==> src/rtl/riscv_pkg.sv <==
// Shared types for the pipeline hazard controller: FSM states and the ranked hazard causes.
package riscv_pkg;

  typedef enum logic [1:0] {S_INIT, S_RUN, S_MDU, S_MEM} hazard_state_e;

  // Encoded value doubles as priority: a larger value masks every smaller one.
  typedef enum logic [2:0] {
    HZ_NONE      = 3'd0,
    HZ_LOAD_USE  = 3'd1,
    HZ_BRANCH    = 3'd2,
    HZ_MDU       = 3'd3,
    HZ_MEM       = 3'd4
  } hazard_e;

  function automatic hazard_e hazard_pick(input logic mem_wait, input logic mdu,
                                          input logic branch, input logic load_use);
    if (mem_wait)      return HZ_MEM;
    else if (mdu)      return HZ_MDU;
    else if (branch)   return HZ_BRANCH;
    else if (load_use) return HZ_LOAD_USE;
    else               return HZ_NONE;
  endfunction

endpackage

==> src/rtl/riscv_sat_counter.sv <==
// Saturating up-counter for performance events; clr beats inc, holds at all-ones.
// Single-cycle update, no backpressure.
module riscv_sat_counter #(
  parameter int WIDTH = 32
) (
  input  logic             clk,
  input  logic             rst_n,
  input  logic             inc,
  input  logic             clr,
  output logic [WIDTH-1:0] cnt
);

  logic [WIDTH-1:0] cnt_q;

  always_ff @(posedge clk or negedge rst_n) begin
    if (!rst_n)                      cnt_q <= '0;
    else if (clr)                    cnt_q <= '0;
    else if (inc && (cnt_q != '1))   cnt_q <= cnt_q + WIDTH'(1);
  end

  assign cnt = cnt_q;

endmodule

==> src/rtl/riscv_hazard_ctrl.sv <==
// Stall/flush generator for the 5-stage pipeline: controls are same-cycle combinational
// from state and inputs; bus_err, state and counters are registered.
module riscv_hazard_ctrl
  import riscv_pkg::*;
#(
  parameter int RF_ADDR_WIDTH = 5,
  parameter int MEM_TIMEOUT   = 255,
  parameter int CNT_WIDTH     = 32
) (
  input  logic                     clk,
  input  logic                     rst_n,
  input  logic [RF_ADDR_WIDTH-1:0] rs1_if2id_ff,
  input  logic [RF_ADDR_WIDTH-1:0] rs2_if2id_ff,
  input  logic                     use_rs1_id,
  input  logic                     use_rs2_id,
  input  logic [RF_ADDR_WIDTH-1:0] rd_id2ex_ff,
  input  logic                     mem_read_id2ex_ff,
  input  logic                     mdu_start_ex,
  input  logic                     mdu_done,
  input  logic                     branch_taken_ex,
  input  logic                     dmem_req_mem,
  input  logic                     dmem_ack,
  output logic                     stall_if,
  output logic                     stall_id,
  output logic                     stall_ex,
  output logic                     stall_mem,
  output logic                     flush_id,
  output logic                     flush_ex,
  output logic                     flush_mem,
  output logic                     flush_wb,
  output logic                     mdu_go,
  output logic                     bus_err,
  output logic [CNT_WIDTH-1:0]     stall_cnt,
  input  logic                     clr_cnt
);

  localparam int WCW = $clog2(MEM_TIMEOUT + 1);

  hazard_state_e  state_q, state_d;
  logic [WCW-1:0] wcnt_q, wcnt_d;
  logic           pend_q, pend_d;
  logic           bus_err_q, bus_err_d;

  logic    mem_wait, load_use, timeout;
  hazard_e cause;

  assign mem_wait = dmem_req_mem & ~dmem_ack;
  assign load_use = mem_read_id2ex_ff & (rd_id2ex_ff != '0) &
                    ((use_rs1_id & (rs1_if2id_ff == rd_id2ex_ff)) |
                     (use_rs2_id & (rs2_if2id_ff == rd_id2ex_ff)));
  assign timeout  = (state_q == S_MEM) & ~dmem_ack & (wcnt_q == WCW'(MEM_TIMEOUT));
  assign cause    = hazard_pick(mem_wait, mdu_start_ex, branch_taken_ex, load_use);

  always_comb begin
    stall_if  = 1'b0;
    stall_id  = 1'b0;
    stall_ex  = 1'b0;
    stall_mem = 1'b0;
    flush_id  = 1'b0;
    flush_ex  = 1'b0;
    flush_mem = 1'b0;
    flush_wb  = 1'b0;
    mdu_go    = 1'b0;
    state_d   = state_q;
    wcnt_d    = wcnt_q;
    pend_d    = pend_q;
    bus_err_d = 1'b0;
    case (state_q)
      S_INIT: state_d = S_RUN;
      S_RUN: begin
        case (cause)
          HZ_MEM: begin
            {stall_if, stall_id, stall_ex, stall_mem, flush_wb} = '1;
            state_d = S_MEM;
            wcnt_d  = WCW'(1);
            pend_d  = mdu_start_ex;
          end
          HZ_MDU: begin
            {stall_if, stall_id, stall_ex, flush_mem, mdu_go} = '1;
            state_d = S_MDU;
          end
          HZ_BRANCH:   {flush_id, flush_ex} = '1;
          HZ_LOAD_USE: {stall_if, stall_id, flush_ex} = '1;
          default: ;
        endcase
      end
      S_MEM: begin
        if (timeout) begin
          // Give up on the access: drop the stalls and let WB take a bubble.
          flush_wb  = 1'b1;
          bus_err_d = 1'b1;
          state_d   = S_RUN;
          wcnt_d    = '0;
          pend_d    = 1'b0;
        end else begin
          {stall_if, stall_id, stall_ex, stall_mem} = '1;
          flush_wb = ~dmem_ack;
          wcnt_d   = wcnt_q + WCW'(1);
          if (dmem_ack) begin
            mdu_go  = pend_q;
            state_d = pend_q ? S_MDU : S_RUN;
            wcnt_d  = '0;
            pend_d  = 1'b0;
          end
        end
      end
      S_MDU: begin
        if (mem_wait) {stall_if, stall_id, stall_ex, stall_mem, flush_wb} = '1;
        else          {stall_if, stall_id, stall_ex, flush_mem} = '1;
        if (mdu_done) state_d = S_RUN;
      end
      default: state_d = S_INIT;
    endcase
  end

  always_ff @(posedge clk or negedge rst_n) begin
    if (!rst_n) begin
      state_q   <= S_INIT;
      wcnt_q    <= '0;
      pend_q    <= 1'b0;
      bus_err_q <= 1'b0;
    end else begin
      state_q   <= state_d;
      wcnt_q    <= wcnt_d;
      pend_q    <= pend_d;
      bus_err_q <= bus_err_d;
    end
  end

  assign bus_err = bus_err_q;

  riscv_sat_counter #(.WIDTH(CNT_WIDTH)) u_stall_cnt (
    .clk   (clk),
    .rst_n (rst_n),
    .inc   (stall_if),
    .clr   (clr_cnt),
    .cnt   (stall_cnt)
  );

endmodule

==> config.mk <==
export PLATFORM = asap7
export DESIGN_NAME = riscv_hazard_ctrl
export DESIGN_NICKNAME = d
export VERILOG_FILES = /design/src/rtl/riscv_pkg.sv /design/src/rtl/riscv_sat_counter.sv /design/src/rtl/riscv_hazard_ctrl.sv
export SDC_FILE = /design/constraint.sdc
export NUM_CORES = 1
export LEC_CHECK = 0
export ABC_AREA = 1
export BUFFER_PORTS_ARGS = -buffer_cell BUFx2_ASAP7_75t_R
export CAP_MARGIN = 5
export CORE_ASPECT_RATIO = 0.75
export CORE_MARGIN = 1
export CORE_UTILIZATION = 30
export CORNER = BC
export CTS_CLUSTER_DIAMETER = 10
export CTS_CLUSTER_SIZE = 24
export DETAILED_ROUTE_END_ITERATION = 8
export PLACE_DENSITY = 0.5
export REMOVE_ABC_BUFFERS = 1
export SYNTH_ARGS = -nofsm -noshare
export SYNTH_HDL_FRONTEND = slang
export SYNTH_SLANG_ARGS = --single-unit
==> constraint.sdc <==
# times in ps, capacitances in fF
create_clock -name clk -period 540 [get_ports clk]
set_clock_uncertainty 20 [all_clocks]
set_input_delay 81 -clock clk [delete_from_list [all_inputs] [get_ports clk]]
set_output_delay 81 -clock clk [all_outputs]
set_load 2 [all_outputs]
### Yosys cells after proc, flatten, opt, wreduce, memory -nomap -nowiden

Index checks and enable logic that the tools add are counted.

| storage, ports and cells | value |
|---|---|
| flip-flop bits (word level) | 44 |
| latch bits | 0 |
| bits in writable memories | 0 |
| ROM bits | 0 |
| bits of input ports | 26 |
| output and inout bits | 42 |
| word-level logic and storage cells | 84 |
| memories kept | 0 |

| operators by class | value |
|---|---|
| add/subtract/negate cells | 2 |
| multipliers | 0 |
| divide/modulo/power cells | 0 |
| $lt $le $gt $ge | 0 |
| equal/unequal tests | 15 |
| shift-type cells | 0 |
| mux-type cells | 42 |
| bitwise gates (word level) | 9 |
| reductions and logical operators | 11 |

Operators with widths:

| kind | count |
|---|---|
| 32-bit two-way mux | 2 |
| 32-bit by 1-bit adder with 32-bit output, second input constant | 1 |
| 32-bit inequality test, second input constant | 1 |
| 8-bit two-way mux | 3 |
| 1-bit two-way mux | 20 |
| 8-bit one-hot mux with 2 select lines | 1 |
| 2-bit two-way mux | 6 |
| 1-bit one-hot mux with 3 select lines | 4 |
| 5-bit equality test | 2 |
| 8-bit by 1-bit adder with 8-bit output, second input constant | 1 |
| 8-bit equality test, second input constant | 1 |
| 2-bit one-hot mux with 4 select lines | 1 |
| 1-bit bitwise AND | 7 |
| 3-bit by 2-bit equality test with 1-bit output, second input constant | 2 |
| 1-bit one-hot mux with 2 select lines | 3 |
| 3-bit AND reduction | 2 |
| 5-bit nonzero test | 1 |
| 2-bit equality test, second input constant | 2 |
| 2-bit inequality test, second input constant | 2 |
| 2-bit one-hot mux with 2 select lines | 1 |
| 2-bit nonzero test | 2 |
| 2-bit OR reduction | 2 |
| 3-bit by 1-bit equality test with 1-bit output, second input constant | 1 |
| 3-bit equality test, second input constant | 1 |
| 10 further kinds | 10 |

### Longest topological paths before layout

| depth | value |
|---|---|
| depth after elaboration | 15 |
| depth in mapped cells | 12 |
| gate-level depth less buffers | 11 |

### By module

Synthesis repeated with hierarchy kept, for this count alone.

| second synthesis, totals | value |
|---|---|
| cells, all modules | 491 |
| area total of the unflattened synthesis | 59.778 µm² |

Modules (own cells, without submodules):

| module | times used | cells an instance | area an instance (µm²) | seq. area each (µm²) |
|---|---|---|---|---|
| riscv_sat_counter | 1 | 343 | 42.734 | 12.131 |
| riscv_hazard_ctrl | 1 | 148 | 17.044 | 4.549 |

### Least setup slack after synthesis

Ideal clock, no wire load.

| timing path | value |
|---|---|
| kind | input to output |
| from | in rd_id2ex_ff[0] |
| to | out flush_id |
| arrival time | 199.4 ps |
| data required time | 439.0 ps |
| slack | 239.6 ps |
| cell stages on the path | 9 |
| path buffers | 1 |
| cells stage by stage | BUFx2 -> INVx1 -> NAND2x1 -> NAND2x1 -> NOR2x1 -> NAND3x1 -> AOI21x1 -> NOR2x1 -> AND3x1 |

| between the ends | value |
|---|---|
| word-level cells in the longest chain between the ends | 11 |
| elaborated cells between the ends (all ways) | 15 |
| those cells by class | eq/ne (3); mux (6); bitwise (5); reduce/logical (1) |

Ends and longest elaborated chain:

| what | RTL line | source |
|---|---|---|
| start, declared | riscv_hazard_ctrl.sv:16 | `input logic [RF_ADDR_WIDTH-1:0] rd_id2ex_ff,` |
| 5-bit equality test, on equally long branches | riscv_hazard_ctrl.sv:49, riscv_hazard_ctrl.sv:50 |  |
| 1-bit bitwise AND, on equally long branches | riscv_hazard_ctrl.sv:49, riscv_hazard_ctrl.sv:50 |  |
| 1-bit bitwise OR | riscv_hazard_ctrl.sv:49 | `((use_rs1_id & (rs1_if2id_ff == rd_id2ex_ff)) \|` |
| 1-bit bitwise AND (*) | riscv_hazard_ctrl.sv:48 | `assign load_use = mem_read_id2ex_ff & (rd_id2ex_ff != '0) &` |
| 1-bit two-way mux (*) | riscv_pkg.sv:20 | `else if (load_use) return HZ_LOAD_USE;` |
| 2-bit two-way mux (*) | riscv_pkg.sv:19 | `else if (branch) return HZ_BRANCH;` |
| 2-bit two-way mux (*) | riscv_pkg.sv:18 | `else if (mdu) return HZ_MDU;` |
| 3-bit two-way mux (*) | riscv_pkg.sv:17 | `if (mem_wait) return HZ_MEM;` |
| 3-bit by 2-bit equality test with 1-bit output (*) | riscv_hazard_ctrl.sv:71 | `case (cause)` |
| 1-bit two-way mux (*) | riscv_hazard_ctrl.sv:71 |  |
| 1-bit two-way mux (*) | riscv_hazard_ctrl.sv:68 | `case (state_q)` |
| end, declared | riscv_hazard_ctrl.sv:27 | `output logic flush_id,` |

Mark *: on every way between the ends. The rest lies on a longest branch, timed or not.

### Final worst setup path

| timing path | value |
|---|---|
| from | reg wcnt_q[1] |
| to | reg u_stall_cnt.cnt_q[2] (netlist: u_stall_cnt.cnt[2]) |

| between the ends | value |
|---|---|
| word-level cells in the longest chain between the ends | 6 |

Ends and longest elaborated chain:

| what | RTL line | source |
|---|---|---|
| start, declared | riscv_hazard_ctrl.sv:40 | `logic [WCW-1:0] wcnt_q, wcnt_d;` |
| start signal, assigned | riscv_hazard_ctrl.sv:124 | `wcnt_q <= wcnt_d;` |
| 8-bit equality test | riscv_hazard_ctrl.sv:51 | `assign timeout = (state_q == S_MEM) & ~dmem_ack & (wcnt_q == WCW'(MEM_TIMEOUT));` |
| 1-bit bitwise AND | riscv_hazard_ctrl.sv:51 |  |
| 1-bit two-way mux | riscv_hazard_ctrl.sv:88 | `if (timeout) begin` |
| 1-bit one-hot mux with 3 select lines | riscv_hazard_ctrl.sv:68 |  |
| 1-bit logical AND | riscv_sat_counter.sv:18 | `else if (inc && (cnt_q != '1)) cnt_q <= cnt_q + WIDTH'(1);` |
| 2-bit nonzero test (no source line) | -- |  |
| end signal, assigned | riscv_sat_counter.sv:18 |  |
| end, declared | riscv_sat_counter.sv:13 | `logic [WIDTH-1:0] cnt_q;` |

No other way between the ends.
A chain may end at the register's enable or synchronous reset.

==> flow_metrics.tcl <==
set metrics [dict create \
    run_status "finished clean" \
    rsz0062_at_grt "false" \
    crit_slowest_cell "OAI21x1" \
    ctsResizeCount 0 \
    n_fill_cell 915 \
    cts_sinks 44 \
    area_growth_pct 16.6 \
    grt_max_degree 45 \
    grt_pass1_vias 3587 \
    dr.pass1.iters 3 \
    drive_gt1_share_pct 31.6 \
    tns_ps 0 \
    finalHoldViolCount 0 \
    dpl.hpwl_um 844 \
    die_area_um2 239 \
    post_drt_wl_per_cell_um 1.75 \
    cts_root_buf "BUFx4" \
    grt_pass1_wl_um 1770 \
    vias 3729 \
    clkTransAtPathRegs_ps 22 \
    n_antenna_cell 0 \
    start_util_pct 30.9 \
    slew-limit-headroom_pct 40.6 \
    wirelength_um 1090 \
    die_w_um 17.5 \
    final_cell_area_um2 63.2 \
    syn_inst 430 \
    critPathMaxStageDelay_ps 100 \
    worstPathMaxFanout 22 \
    crit_top_cell "NAND2x2" \
    netlist_area_um2 54.2 \
    clock_path_buffers 2 \
    end_kind "flip-flop" \
    max-cap-violations 0 \
    period_share_pct 66.8 \
    m2_usage_pct 14.8 \
    total_power_uw 429 \
    p_per_area_mw_per_mm2 6790 \
    required_ps 550 \
    cts_setup_buffers 0 \
    start_kind "flip-flop" \
    path_class "flip-flop to flip-flop" \
    m3_usage_pct 10.3 \
    ys_ff_latch 44 \
    clk_latency_ps 45 \
    period_minus_slack_ps 361 \
    seq_area_frac_synth_pct 30.8 \
    ys_types 31 \
    drtAntennaViolNets 0 \
    grt_use_m4_pct 1.93 \
    avgSynthCellArea_um2 0.126 \
    ir_worst_vdd_v 0.00255 \
    setup_violations 0 \
    multi_input_area_um2 33.2 \
    die-height_um 13.6 \
    hp-class "flip-flop to flip-flop" \
    hold_buffers 0 \
    vias_per_cell 6.00 \
    hold_slack_ps 22.4 \
    worstPathCellList "NOR2x2 -> NAND2x2 -> NOR2x2 -> NAND2x2 -> OAI21x1 -> NAND2x2 -> AOI21x1 -> OAI21x1 -> NAND2x1 -> NAND2x2" \
    num_rows 42 \
    cts_tree "built" \
    htree_levels 2 \
    top_usage_layer "M2" \
    dpl_cell_area_um2 62.4 \
    cp.arrival_ps 371 \
    io_buffers 67 \
    p_leak_uw 0.0330 \
    gp_congestion 0.534 \
    fmax_mhz 2770 \
    drtIter0Drc 73 \
    grt_overflow 0 \
    final_max_slew_viol_count 0 \
    seq_area_um2 16.7 \
    fin_nets 563 \
    pin_count 68 \
    yosys_warnings 1 \
    route.detailed.drc 0 \
    track_usage_pct 5.84 \
    core_um2 175 \
    tightest_slew_ps 190 \
    cts_buffers 5 \
]
==> synth_stat cells, drive strengths merged <==
library cell	number	share of area [%]
NAND2	103	20
INV	70	5.9
NOR2	62	11
DFFASRHQN	44	31
OAI21	27	5.8
AND3	21	3.4
AOI21	21	4.5
XOR2	13	3.8
AO21	12	1.9
AND2	11	1.9
BUF	11	2.0
OA21	10	1.9
NAND3	7	2.1
XNOR2	7	2.1
NOR3	3	0.89
AND4	2	0.38
AO22	1	0.24
AO32	1	0.22
AOI22	1	0.27
OA211	1	0.22
OAI22	1	0.27
TIEHI	1	0.081
==> state kept, by name, summed over array words and instances (netlist names) <==
register / cells
pend_q: 1
wcnt_q: 8
u_stall_cnt.cnt: 32
bus_err: 1
state_q: 2
==> cells in the final DEF, fill, tap and decap left out, types with 13 or more instances in the layout <==
cell type	synthesis	final
NAND2x1	71	71
BUFx2	8	67
INVx1	60	60
NOR2x1	51	51
DFFASRHQNx1	44	44
TIEHIx1	1	44
NAND2x2	32	32
OAI21x1	27	27
AOI21x1	21	21
AND3x1	21	21
XOR2x2	13	13
==> worst max-delay path, delay by kind of cell (launching register included) <==
kind,cells,cell delay [ps]
AO/OA/AOI/OAI,3,154
flip-flops,1,57
AND/OR/NAND/NOR,7,105
==> per-stage QoR <==
stage / setup WS [ps] / instances / utilization, %
after global placement: 157 / 614 / 35.6
after floorplan: 203 / 462 / -
final: 179 / 622 / 36.1
after detailed placement: 151 / 614 / 35.6
after CTS: 178 / 622 / 36.1
after global routing: 166 / 622 / 36.1
==> metal layers <==
| layer | vias up | share of wire (%) | routed length [um] |
|---|---|---|---|
| M7 | - | 0 | 0 |
| M6 | 0 | 0 | 0 |
| M5 | 0 | 3.3 | 36 |
| M4 | 39 | 6.4 | 70 |
| M3 | 141 | 43 | 467 |
| M2 | 2056 | 47 | 515 |
| M1 | 1493 | - | - |
==> cells by family after synthesis <==
family          after synthesis  share of synthesized area, %
xor+xnor                     20                          5.95
compound gates               75                          15.4
flops                        44                          30.8
simple gates                209                          39.9
buf+inv                      81                          7.94
other cells                   1                        0.0807
==> path summary, 6_finish.rpt <==
| check | start | endpoint | slack [ps] | cells past startpoint |
|---|---|---|---|---|
| min in group asynchronous | rst_n | u_stall_cnt.cnt[12] | 43 | 1 |
| worst max-delay path | wcnt_q[1] | u_stall_cnt.cnt[2] | 179 | 10 |
| max in group asynchronous | rst_n | wcnt_q[5] | 428 | 1 |
| worst min-delay path | wcnt_q[6] | wcnt_q[6] | 22 | 1 |
| worst min register to register | wcnt_q[6] | wcnt_q[6] | 22 | 1 |
| worst max register to register | wcnt_q[1] | u_stall_cnt.cnt[2] | 179 | 10 |
==> area by class of cell <==
cell class	instances	area share (%)
sequential	44	26.4
clock inverter	3	0.415
inverter	70	5.10
tie	44	3.05
clock buffer	5	0.808
tap	84	3.88
multi-input combinational	304	52.5
timing repair buffer	68	7.87
==> power breakdown <==
group / internal (uW) / switching [uW]
sequential: 93.5 / 17.3
clock: 26.1 / 46.6
combinational: 81.3 / 164
No activity file was read; power rests on OpenSTA's default activity.
